`src/rtl/novacore_cfg_loader.sv`:
```
`default_nettype none
// ============================================================================
// Module      : novacore_cfg_loader
// Description : Configuration sequencer for the NovaCORE fabric. Collects
//               host bytes (valid/ready) into per-cell frames, presents each
//               frame on c_bus/c_uid and strobes it with a generated c_clk
//               pulse. After the last cell, mode switches to run.
// Ports       : clk, rst_n (async, active low)
//               start               - one-cycle load request (ignored if busy)
//               in_data/in_valid    - host byte stream
//               in_ready            - high while collecting frame bytes
//               mode                - 0 configure/hold, 1 run
//               c_bus/c_uid/c_clk   - fabric configuration port
//               busy/done/err       - load status
// Options     : NOVACORE_CFG_CHECK_EN - each frame carries a trailing XOR
//               check byte; a mismatch aborts the load and sets err.
// Revision    : 1.0 - initial release
// ============================================================================
module novacore_cfg_loader #(
   parameter int BUS_W     = 82,
   parameter int UID_W     = 9,
   parameter int NUM_CELLS = 100,
   parameter int IN_W      = 8,
   parameter int CCLK_HALF = 2
) (
   input  logic             clk,
   input  logic             rst_n,
   input  logic             start,
   input  logic [IN_W-1:0]  in_data,
   input  logic             in_valid,
   output logic             in_ready,
   output logic             mode,
   output logic [BUS_W-1:0] c_bus,
   output logic [UID_W-1:0] c_uid,
   output logic             c_clk,
   output logic             busy,
   output logic             done,
   output logic             err
);

   localparam int C_NB = (BUS_W + IN_W - 1) / IN_W;
`ifdef NOVACORE_CFG_CHECK_EN
   // All NB data bytes stay in the register; the check byte is compared, not stored.
   localparam int C_LAST  = C_NB;
   localparam int C_FRM_W = C_NB * IN_W;
`else
   // The last data byte goes straight from in_data to c_bus, so only NB-1 are stored.
   localparam int C_LAST  = C_NB - 1;
   localparam int C_FRM_W = (C_NB - 1) * IN_W;
`endif
   localparam int C_CNT_W = $clog2(C_NB + 2);
   localparam int C_PH_W  = $clog2(CCLK_HALF + 1);

   typedef enum logic [2:0] {
      S_IDLE   = 3'd0,
      S_LOAD   = 3'd1,
      S_SETUP  = 3'd2,
      S_STROBE = 3'd3,
      S_HOLD   = 3'd4,
      S_FINISH = 3'd5
   } state_t;

   state_t             r_state;
   state_t             w_state_next;
   logic [C_CNT_W-1:0] r_byte_cnt;
   logic [C_PH_W-1:0]  r_phase;
   logic [C_FRM_W-1:0] r_frame;

   logic w_accept;
   logic w_data_byte;
   logic w_last_byte;
   logic w_phase_end;
   logic w_last_cell;
   logic w_chk_ok;
   logic w_start_load;
   logic w_to_setup;
   logic w_chk_fail;
   logic w_next_cell;
   logic w_to_finish;

   assign w_accept    = (r_state == S_LOAD) && in_valid;
   assign w_last_byte = w_accept && (r_byte_cnt == C_CNT_W'(C_LAST));
   assign w_phase_end = (r_phase == C_PH_W'(CCLK_HALF - 1));
   assign w_last_cell = (c_uid == UID_W'(NUM_CELLS - 1));

`ifdef NOVACORE_CFG_CHECK_EN
   logic [IN_W-1:0] r_xor;
   assign w_data_byte = w_accept && (r_byte_cnt != C_CNT_W'(C_LAST));
   assign w_chk_ok    = (in_data == r_xor);
`else
   assign w_data_byte = w_accept;
   assign w_chk_ok    = 1'b1;
   assign err         = 1'b0;
`endif

   // ------------------------------------------------------------------------
   // State register
   // ------------------------------------------------------------------------
   always_ff @(posedge clk or negedge rst_n) begin
      if (!rst_n) r_state <= S_IDLE;
      else        r_state <= w_state_next;
   end

   // ------------------------------------------------------------------------
   // Next state and transition strobes
   // ------------------------------------------------------------------------
   always_comb begin
      w_state_next = r_state;
      in_ready     = 1'b0;
      w_start_load = 1'b0;
      w_to_setup   = 1'b0;
      w_chk_fail   = 1'b0;
      w_next_cell  = 1'b0;
      w_to_finish  = 1'b0;
      case (r_state)
         S_IDLE: begin
            if (start) begin
               w_state_next = S_LOAD;
               w_start_load = 1'b1;
            end
         end
         S_LOAD: begin
            in_ready = 1'b1;
            if (w_last_byte) begin
               if (w_chk_ok) begin
                  w_state_next = S_SETUP;
                  w_to_setup   = 1'b1;
               end else begin
                  w_state_next = S_IDLE;
                  w_chk_fail   = 1'b1;
               end
            end
         end
         S_SETUP:  if (w_phase_end) w_state_next = S_STROBE;
         S_STROBE: if (w_phase_end) w_state_next = S_HOLD;
         S_HOLD: begin
            if (w_phase_end) begin
               if (w_last_cell) begin
                  w_state_next = S_FINISH;
                  w_to_finish  = 1'b1;
               end else begin
                  w_state_next = S_LOAD;
                  w_next_cell  = 1'b1;
               end
            end
         end
         S_FINISH: w_state_next = S_IDLE;
         default:  w_state_next = S_IDLE;
      endcase
   end

   // ------------------------------------------------------------------------
   // Datapath and registered outputs
   // ------------------------------------------------------------------------
   always_ff @(posedge clk or negedge rst_n) begin
      if (!rst_n) begin
         mode       <= 1'b0;
         c_bus      <= '0;
         c_uid      <= '0;
         c_clk      <= 1'b0;
         busy       <= 1'b0;
         done       <= 1'b0;
         r_byte_cnt <= '0;
         r_phase    <= '0;
         r_frame    <= '0;
      end else begin
         done <= 1'b0;

         if (w_start_load) begin
            mode       <= 1'b0;
            c_uid      <= '0;
            busy       <= 1'b1;
            r_byte_cnt <= '0;
         end

         if (w_accept)
            r_byte_cnt <= r_byte_cnt + C_CNT_W'(1);

         // Little-endian assembly: each new byte enters at the top and the
         // register shifts down, so byte 0 ends up in the lowest lane.
         if (w_data_byte)
            r_frame <= C_FRM_W'({in_data, r_frame} >> IN_W);

         if (w_to_setup) begin
`ifdef NOVACORE_CFG_CHECK_EN
            c_bus <= r_frame[BUS_W-1:0];
`else
            c_bus <= BUS_W'({in_data, r_frame});
`endif
         end

         if ((r_state == S_SETUP) || (r_state == S_STROBE) || (r_state == S_HOLD))
            r_phase <= w_phase_end ? '0 : r_phase + C_PH_W'(1);
         else
            r_phase <= '0;

         if ((r_state == S_SETUP) && w_phase_end)  c_clk <= 1'b1;
         if ((r_state == S_STROBE) && w_phase_end) c_clk <= 1'b0;

         if (w_next_cell) begin
            c_uid      <= c_uid + UID_W'(1);
            r_byte_cnt <= '0;
         end

         if (w_to_finish) begin
            mode <= 1'b1;
            busy <= 1'b0;
            done <= 1'b1;
         end

         if (w_chk_fail)
            busy <= 1'b0;
      end
   end

`ifdef NOVACORE_CFG_CHECK_EN
   always_ff @(posedge clk or negedge rst_n) begin
      if (!rst_n) begin
         r_xor <= '0;
         err   <= 1'b0;
      end else begin
         if (w_start_load || w_next_cell) r_xor <= '0;
         else if (w_data_byte)            r_xor <= r_xor ^ in_data;
         if (w_start_load)    err <= 1'b0;
         else if (w_chk_fail) err <= 1'b1;
      end
   end
`endif

endmodule
`default_nettype wire

```
`config.mk`:
```
export PLATFORM = ihp-sg13g2
export DESIGN_NAME = novacore_cfg_loader
export DESIGN_NICKNAME = d
export VERILOG_FILES = /design/src/rtl/novacore_cfg_loader.sv
export SDC_FILE = /design/constraint.sdc
export NUM_CORES = 1
export LEC_CHECK = 0
export BUFFER_PORTS_ARGS = -buffer_cell sg13g2_buf_2
export CAP_MARGIN = 10
export CORE_ASPECT_RATIO = 1.2
export CORE_MARGIN = 22
export CORE_UTILIZATION = 60
export DETAILED_ROUTE_END_ITERATION = 8
export PLACE_DENSITY = 0.86
export SLEW_MARGIN = 20
export SYNTH_ARGS = -nofsm -noshare
export SYNTH_HDL_FRONTEND = slang
export SYNTH_SLANG_ARGS = --single-unit
```
`constraint.sdc`:
```
create_clock -name clk -period 2.55 [get_ports clk]
set_input_delay 0.6375 -clock clk [delete_from_list [all_inputs] [get_ports clk]]
set_output_delay 0.6375 -clock clk [all_outputs]
set_load 0.01 [all_outputs]
```
==> flow_summary_export.csv, run 1 <==
group,metric,value,unit
floorplan,coreArea,22100,um2
place,hpwl,15700,um
route,routedWlPerCell,31.5,um
logic_synthesis,syn_nets,483,
route,viasPerCell,6.28,
route,vias,4216,
worst_setup_path,worstSetupPathType,"reg2out",
timing,clock-skew-final,0.00525,ns
route,first_pass_iters,4,
worst_setup_path,r2r_slack,0.98,ns
cts,cts_resized,0,
floorplan,die_w,180,um
global_routing,track_usage,7.82,%
route,drc,0,
global_routing,first_global_vias,4660,
logic_synthesis,syn_area,13400,um2
floorplan,dieArea,37400,um2
worst_setup_path,crit_required,1.91,ns
timing,finalHoldViolCount,0,
global_routing,grt_pass1_wl,33300,um
worst_setup_path,crit_fanout,8,
cts,cts.sinks,184,
layout,diodes,0,
layout,areaGrowthSynthToFinish,18.6,%
timing,tightest_slew,0.303,ns
logic_synthesis,ys_seq_area_share,67.5,%
logic_synthesis,post_synth_num_cell_types,29,
floorplan,fp.dieH,207,um
cts,cts_buffers,49,
timing,fanout_violations,1,
cts,cts_setup_buffers,0,
logic_synthesis,syn_inst,471,
timing,slew_viol_final,0,
power,powerDensity,646,nW/um2
route,ant_nets,0,
timing,tns,0,ns
cts,clk_path_buf_depth,3,
timing,timing.final.crit_share,63.2,%
power,power,0.0102,W
place,finalWeightedCongestion,0.543,
power,power_leakage,534,nW
timing,rsz0062_at_grt,"false",
floorplan,ios,109,
worst_hold_path,hold_class,"reg2reg",
timing,finalSetupViolations,0,
floorplan,start_util,60.5,%
global_routing,grt.busiest_layer,"Metal2",
layout,final_cell_mix,"dfrbpq_1 (184), mux2_1 (167), buf_2 (109), buf_1 (61), buf_8 (33)",
route,drt_iter0_drc,176,
power,peakVddDrop,4.16,mV
logic_synthesis,ys_ff_latch,184,
logic_synthesis,ys.flop_type,"dfrbpq_1",
worst_setup_path,end_kind,"output port",
cts,hold_buffers,0,
cts,clockRootBuffer,"buf_8",
place,port_buffers,107,
route,drt-total-wl,21200,um
layout,layout_commonest_cell,"dfrbpq_1",
layout,fillers,842,
cts,cts_tree,"built",
cts,clk_pin_slew,0.03,ns
global_routing,grt-ovfl-total,0,
floorplan,std_cell_rows,43,
cts,clk_latency,0.37,ns
global_routing,metal4_usage,0,%
worst_setup_path,arrival,0.97,ns
global_routing,grt_max_degree,17,
cts,h-tree-depth,5,
timing,fmax,620,MHz
worst_setup_path,start_kind,"flip-flop",
flow_run,max_cap_viol_count,0,
logic_synthesis,yosysWarningCount,1,
global_routing,grt_util_metal3,11.9,%
timing,slew_headroom,87.9,%
logic_synthesis,synth_area_per_cell,28.4,um2
timing,fin_crit,1.61,ns
floorplan,tapCellCount,0,
run_status,status,"complete, but fails checks",
global_routing,gr-usage-metal2,20.5,%
layout,layout.nets,677,
layout,layout-drive-gt1-share,23.7,%
run_status,violations,"fanout limit",
global_routing,antenna_found_initial,0,
registers in the layout, indices dropped and copies added (netlist names):
name and cells:
done 1, c_uid 9, c_bus 82, busy 1, r_frame 80, r_state 3, r_phase 2, mode 1
r_byte_cnt 4, c_clk 1
power breakdown:
| part | switching, W | internal (W) | total, W |
|---|---|---|---|
| combinational | 0.000580 | 0.000953 | 0.00153 |
| clock | 0.000875 | 0.00187 | 0.00274 |
| sequential | 0.000507 | 0.00546 | 0.00597 |
| total | 0.00196 | 0.00828 | 0.0102 |
cells by family (layout without fill, tap and decap cells):
group / count (synthesis) / after routing / share of synthesized area [%]
AOI/OAI and AO/OA: 20 / 20 / 1.45
xor gates and xnor gates: 2 / 2 / 0.217
buffers and inverters: 40 / 240 / 4.18
DFF: 184 / 184 / 67.5
muxes: 167 / 167 / 22.7
other: 1 / 1 / 0.0543
and+or+nand+nor: 57 / 57 / 3.95
worst max-delay path, cell delays in order (launching register included):
cell	delay, ns
dfrbpq_1	0.20
nor2_2	0.16
nand2_1	0.11
inv_1	0.05
buf_2	0.08
Yosys cell counts (2+ instances only):
library cell | instances | area, um2
dfrbpq_1 | 184 | 9010
mux2_1 | 167 | 3030
buf_1 | 13 | 94.3
inv_1 | 13 | 70.8
o21ai_1 | 13 | 118
nor2_1 | 9 | 65.3
nand2_1 | 8 | 58.1
and2_1 | 6 | 54.4
buf_16 | 6 | 272
nand3_1 | 6 | 54.4
nor3_1 | 6 | 54.4
nand4_1 | 5 | 54.4
a21oi_1 | 4 | 36.3
buf_2 | 4 | 36.3
and3_1 | 3 | 38.1
buf_8 | 3 | 70.8
nand2b_1 | 3 | 27.2
nor2b_1 | 3 | 27.2
or3_1 | 3 | 38.1
a21o_1 | 2 | 25.4
nor4_1 | 2 | 21.8
final timing paths:
check	startpoint	to	depth (start not counted)
setup / recovery	r_state[1]	in_ready	4
min in group asynchronous	rst_n	r_frame[34]	1
hold reg to reg	r_phase[0]	r_phase[0]	1
hold / removal	r_phase[0]	r_phase[0]	1
max in group asynchronous	rst_n	mode	4
setup reg to reg	r_state[1]	c_bus[5]	6
metal layers:
metal   wire [um]  up-vias
Metal1          -     2201
Metal2      11800     1977
Metal3       9200       38
Metal4        189        0
Metal5          0        -
area by class of cell:
| type | instances | area [um2] | area share, % |
|---|---|---|---|
| sequential | 184 | 9010 | 56.9 |
| multi-input combinational | 246 | 3780 | 23.9 |
| clock buffer | 49 | 1500 | 9.49 |
| timing repair buffer | 170 | 1430 | 9.03 |
| inverter | 13 | 70.8 | 0.446 |
| clock inverter | 8 | 43.5 | 0.275 |
| tie | 1 | 7.26 | 0.0458 |
metrics by stage:
step           cells  setup slack [ns]  hold WS, ns  cell area, um2  utilization [%]
4_1_cts          671             0.923        0.279           15900             71.8
3_5_place_dp     614             0.687        0.270           14300             64.8
3_3_place_gp     614             0.736        0.257           14300             64.8
6_report         671             0.938        0.282           15900             71.8
2_1_floorplan    471              1.12        0.246           13400                -
5_1_grt          671             0.831        0.292           15900             71.8
Power figures use the tool's default switching activity.
==> run 2, diff against run 1 <==
--- a/config.mk
+++ b/config.mk
@@ -5,13 +5,14 @@
 export SDC_FILE = /design/constraint.sdc
 export NUM_CORES = 1
 export LEC_CHECK = 0
+export ABC_AREA = 1
 export BUFFER_PORTS_ARGS = -buffer_cell sg13g2_buf_2
 export CAP_MARGIN = 10
 export CORE_ASPECT_RATIO = 1.2
 export CORE_MARGIN = 22
-export CORE_UTILIZATION = 60
+export CORE_UTILIZATION = 51
 export DETAILED_ROUTE_END_ITERATION = 8
-export PLACE_DENSITY = 0.86
+export PLACE_DENSITY = 0.78
 export SLEW_MARGIN = 20
 export SYNTH_ARGS = -nofsm -noshare
 export SYNTH_HDL_FRONTEND = slang
==> constraint.sdc (replaced) <==
create_clock -name clk -period 1.3 [get_ports clk]
set_input_delay 0.325 -clock clk [delete_from_list [all_inputs] [get_ports clk]]
set_output_delay 0.325 -clock clk [all_outputs]
set_load 0.01 [all_outputs]
==> flow_summary_export.csv, run 2 <==
group,metric,value,unit
place,finalWeightedCongestion,0.525,
cts,cts.sinks,184,
layout,areaGrowthSynthToFinish,22.9,%
logic_synthesis,synth_area_leaders,"dfrbpq_1 (67%), o21ai_1 (11%), nand2_1 (9.4%)",
global_routing,antenna_found_initial,0,
timing,finalSetupViolations,0,
layout,layout-drive-gt1-share,21.7,%
layout,largest_reg_flops,82,
logic_synthesis,syn_area,13500,um2
global_routing,grt-ovfl-total,0,
floorplan,tapCellCount,0,
logic_synthesis,yosysWarningCount,1,
floorplan,start_util,51.3,%
flow_run,max_cap_viol_count,0,
power,power_leakage,726,nW
layout,max_flop_register,"c_bus",
worst_setup_path,arrival,0.91,ns
layout,instances_no_fill,965,
layout,diodes,0,
floorplan,dieArea,42800,um2
logic_synthesis,syn_nets,745,
route,ant_nets,0,
run_status,violations,"fanout limit",
route,viasPerCell,5.71,
global_routing,first_global_vias,5701,
timing,finalHoldViolCount,0,
route,drt_iter0_drc,245,
logic_synthesis,ys_seq_area_share,66.6,%
layout,layout_commonest_cell,"dfrbpq_1",
logic_synthesis,post-synth-top-count-cell,"dfrbpq_1",
logic_synthesis,synth_area_leader_cell,"dfrbpq_1",
route,routedWlPerCell,24.5,um
worst_setup_path,crit_required,0.98,ns
logic_synthesis,post_synth_num_cell_types,24,
place,hpwl,17900,um
worst_setup_path,worstSetupPathType,"reg2out",
timing,fanout_violations,1,
logic_synthesis,synthTopCellsByCount,"dfrbpq_1 (184), nand2_1 (176), o21ai_1 (159), inv_1 (92)",
worst_setup_path,end_kind,"output port",
timing,fmax,809,MHz
place,dp.cells,907,
run_status,status,"complete, but fails checks",
layout,final_cell_mix,"dfrbpq_1 (182), nand2_1 (175), o21ai_1 (159), buf_2 (122), inv_1 (100)",
cts,clockRootBuffer,"buf_8",
global_routing,grt_pass1_wl,36900,um
timing,fin_crit,1.24,ns
timing,slew_headroom,90.3,%
logic_synthesis,synth_area_per_cell,18.5,um2
worst_hold_path,hold_class,"in2reg",
floorplan,ios,109,
place,port_buffers,107,
cts,clk_pin_slew,0.03,ns
layout,layout.nets,971,
timing,clock-skew-final,0.0254,ns
timing,timing.final.crit_share,95.1,%
cts,cts_buffers,49,
timing,slew_viol_final,0,
worst_setup_path,start_kind,"flip-flop",
power,peakVddDrop,16.2,mV
floorplan,std_cell_rows,47,
logic_synthesis,ys.flop_type,"dfrbpq_1",
layout,top_regs,"c_bus: 82 flops, r_frame: 80 flops, c_uid: 9 flops",
global_routing,track_usage,7.49,%
logic_synthesis,syn_inst,733,
cts,clk_path_buf_depth,3,
layout,final_util,63.1,%
global_routing,grt_max_degree,17,
floorplan,fp.dieH,222,um
worst_setup_path,slowest_delay,0.20,ns
route,drc,0,
route,first_pass_iters,4,
worst_setup_path,cp_slowest_cell,"dfrbpq_2",
cts,clk_latency,0.39,ns
worst_setup_path,crit_fanout,4,
worst_setup_path,crit_path_cell_trace,"nor2_2, nand2_2, inv_1, buf_2",
power,powerDensity,1030,nW/um2
timing,tightest_slew,0.243,ns
logic_synthesis,synth_top_area_share,66.6,%
cts,h-tree-depth,5,
floorplan,die_w,193,um
cts,cts_tree,"built",
route,vias,5506,
timing,hold-worst-slack,0.120,ns
route,drt-total-wl,23700,um
logic_synthesis,ys_ff_latch,184,
floorplan,coreArea,26400,um2
run 2: per-layer routing:
metal / vias up / wire length [um] / GRT usage [%] / part of all wire (%)
Metal2: 2473 / 13200 / 19.3 / 56
Metal4: 0 / 322 / 0 / 1.4
Metal5: - / 0 / 0 / 0
Metal3: 80 / 10100 / 11.5 / 43
Metal1: 2953 / - / - / -
run 2: path summary, 6_finish.rpt:
path,startpoint,end,slack [ns],cells past startpoint
max,r_state[2],in_ready,0.06,4
min,in_data[5],r_frame[77],0.12,3
max reg2reg,r_state[2],r_frame[32],0.11,7
min reg2reg,r_phase[0],r_phase[0],0.26,1
max in group asynchronous,rst_n,c_bus[65],0.61,3
min in group asynchronous,rst_n,r_frame[1],0.30,2
run 2: cell type report:
class	count	area (um2)
Tie cell	1	7.26
Fill cell	1290	9730
Multi-Input combinational cell	415	3550
Clock inverter	8	43.5
Sequential cell	184	9020
Inverter	94	515
Timing Repair Buffer	214	1980
Clock buffer	49	1500
run 2: through the flow:
| step | total power, W | cell area, um2 | worst slack, ns | setup TNS, ns |
|---|---|---|---|---|
| final | 0.0171 | 16600 | 0.0639 | 0 |
| after global routing | 0.0177 | 16600 | -0.0220 | -0.0358 |
| after CTS | 0.0171 | 16600 | 0.0155 | 0 |
| after detailed placement | 0.0117 | 15000 | 0.0390 | 0 |
| after global placement | 0.0116 | 15000 | 0.0744 | 0 |
| after floorplan | 0.0110 | 13500 | 0.262 | 0 |
run 2: timing repair:
action                     4_1_cts  5_1_grt
pin swaps                        0        2
setup endpoints to repair        1        2
hold buffers                     0        0
resized for setup                3        3
setup buffers                    0        1
run 2: power by group:
part	internal [W]	switching [W]
clock	0.00367	0.00174
combinational	0.000684	0.00128
sequential	0.00930	0.000396
run 2: cells by family after synthesis:
logic type	count (synthesis)	share of synthesized area [%]
flops	184	66.6
simple gates	234	13.5
compound gates	173	11.6
mux	8	1.07
other cells	1	0.0537
buf+inv	133	7.06
run 2: critical path: cells and delay by family (launching register included):
| kind | cells | cell delay [ns] |
|---|---|---|
| and+or+nand+nor | 2 | 0.18 |
| buffers and inverters | 2 | 0.16 |
| DFF | 1 | 0.20 |
==> run 3, diff against run 2 <==
--- a/config.mk
+++ b/config.mk
@@ -5,7 +5,6 @@
 export SDC_FILE = /design/constraint.sdc
 export NUM_CORES = 1
 export LEC_CHECK = 0
-export ABC_AREA = 1
 export BUFFER_PORTS_ARGS = -buffer_cell sg13g2_buf_2
 export CAP_MARGIN = 10
 export CORE_ASPECT_RATIO = 1.2
==> flow_summary_export.csv, run 3 (synthesis results as in run 1) <==
group,metric,value,unit
run_status,status,"complete, but fails checks",
run_status,violations,"fanout limit",
flow_run,max_cap_viol_count,0,
route,wl_metal2,11700,um
worst_setup_path,start_kind,"flip-flop",
worst_setup_path,crit_required,1.55,ns
floorplan,die_w,192,um
worst_setup_path,r2r_slack,0.08,ns
place,place_area,14600,um2
layout,max_flop_register,"c_bus",
worst_setup_path,worstSetupPathType,"reg2reg",
layout,diodes,0,
worst_setup_path,arrival,1.47,ns
floorplan,std_cell_rows,46,
floorplan,start_util,52.1,%
timing,fanout_violations,1,
timing,finalSetupViolations,0,
place,pre_cts_ws,0.0116,ns
timing,slew_viol_final,0,
route,drc,0,
layout,largest_reg_flops,82,
route,first_pass_iters,4,
worst_hold_path,hold_class,"in2reg",
cts,h-tree-depth,5,
floorplan,ios,109,
timing,fin_ws,0.0759,ns
global_routing,track_usage,6.74,%
timing,clock-skew-final,0.00975,ns
cts,clk_latency,0.37,ns
global_routing,grt_max_degree,17,
floorplan,coreArea,25600,um2
global_routing,grt_pass1_wl,32600,um
route,drt-total-wl,21000,um
route,ant_nets,0,
timing,hold-worst-slack,0.150,ns
place,dp.cells,625,
route,viasPerCell,6.08,
global_routing,first_global_vias,4616,
cts,clk_path_buf_depth,3,
route,routedWlPerCell,30.7,um
power,peakVddDrop,13.1,mV
timing,timing.final.crit_share,94.2,%
layout,top_regs,"c_bus: 82 flops, r_frame: 80 flops, c_uid: 9 flops",
layout,instances_no_fill,684,
worst_setup_path,end_kind,"flip-flop",
route,vias,4162,
power,powerDensity,1240,nW/um2
route,drt_iter0_drc,163,
layout,layout.nets,690,
place,port_buffers,107,
place,hpwl,16000,um
cts,clk_pin_slew,0.03,ns
layout,final_cell_mix,"dfrbpq_1 (183), mux2_1 (167), buf_2 (123), buf_8 (41), buf_1 (40)",
place,finalWeightedCongestion,0.519,
cts,cts_buffers,49,
layout,areaGrowthSynthToFinish,21.2,%
worst_setup_path,crit_fanout,8,
global_routing,antenna_found_initial,0,
global_routing,grt-ovfl-total,0,
cts,cts.sinks,184,
cts,cts_tree,"built",
timing,finalHoldViolCount,0,
route,wl_metal4,70,um
timing,fin_crit,1.22,ns
timing,rsz0062_at_grt,"true",
floorplan,fp.dieH,221,um
power,power,0.0202,W
floorplan,dieArea,42400,um2
route,dr_wl_metal3,9230,um
layout,postLayoutCellArea,16200,um2
power,power_leakage,730,nW
timing,slew_headroom,90.9,%
cts,clockRootBuffer,"buf_8",
timing,fmax,817,MHz
layout,layout-drive-gt1-share,28.5,%
timing,tightest_slew,0.229,ns
floorplan,tapCellCount,0,
layout,layout_commonest_cell,"dfrbpq_1",
-- run 3: cell count changes in the layout (fill, tap and decap cells not counted), sizes merged, moves of 3 or more --
cell / previous run / this run
a21oi: 13 / 4
mux2: 8 / 167
or3: 0 / 3
nand3: 13 / 6
o21ai: 159 / 13
buf: 263 / 232
nand2: 180 / 8
and2: 1 / 6
and3: 0 / 3
inv: 102 / 21
nor2: 21 / 10
nor3: 3 / 6
-- run 3: timing repair --
action,4_1_cts,5_1_grt
setup buffers,2,1
gates resized for setup,0,3
pin swaps,1,3
endpoints found under the setup margin,1,38
hold buffers,0,0
-- run 3: cell type report --
type / count / area (um2)
Clock buffer: 49 / 1500
Clock inverter: 8 / 43.5
Fill cell: 1156 / 9430
Inverter: 13 / 70.8
Multi-Input combinational cell: 246 / 3780
Sequential cell: 184 / 9020
Tie cell: 1 / 7.26
Timing Repair Buffer: 183 / 1770
-- run 3: metal layers --
layer / part of all wire (%) / track usage [%] / vias to the layer above
Metal2: 56 / 17.2 / 1897
Metal4: 0.33 / 0 / 0
Metal1: - / - / 2233
Metal3: 44 / 10.5 / 32
Metal5: 0 / 0 / -
-- run 3: worst paths after layout --
kind                               endpoint  depth (start not counted)  startpoint
worst max-delay path              c_bus[31]                          6  r_state[1]
worst min-delay path            r_frame[74]                          2  in_data[2]
worst max register to register    c_bus[31]                          6  r_state[1]
worst min register to register   r_state[1]                          1  r_state[2]
max in group asynchronous         c_bus[24]                          4       rst_n
min in group asynchronous       r_frame[45]                          2       rst_n
-- run 3: where the power goes --
group	internal (W)	switching [W]
combinational	0.00194	0.00114
sequential	0.0107	0.00100
clock	0.00367	0.00169
total	0.0163	0.00383
-- run 3: worst max-delay path, cell delays in order (launching register included) --
cell and delay (ns):
dfrbpq_2 0.20, nor2_2 0.11, nand4_1 0.19, or3_1 0.23, buf_8 0.12, buf_4 0.11, mux2_1 0.14
-- run 3: metrics by stage --
| stage | util, % | setup TNS (ns) |
|---|---|---|
| detailed placement | 57.1 | 0 |
| global route | 63.2 | -0.209 |
| CTS | 63.1 | 0 |
| global placement | 57.1 | 0 |
| floorplan | - | 0 |
| finish | 63.2 | 0 |
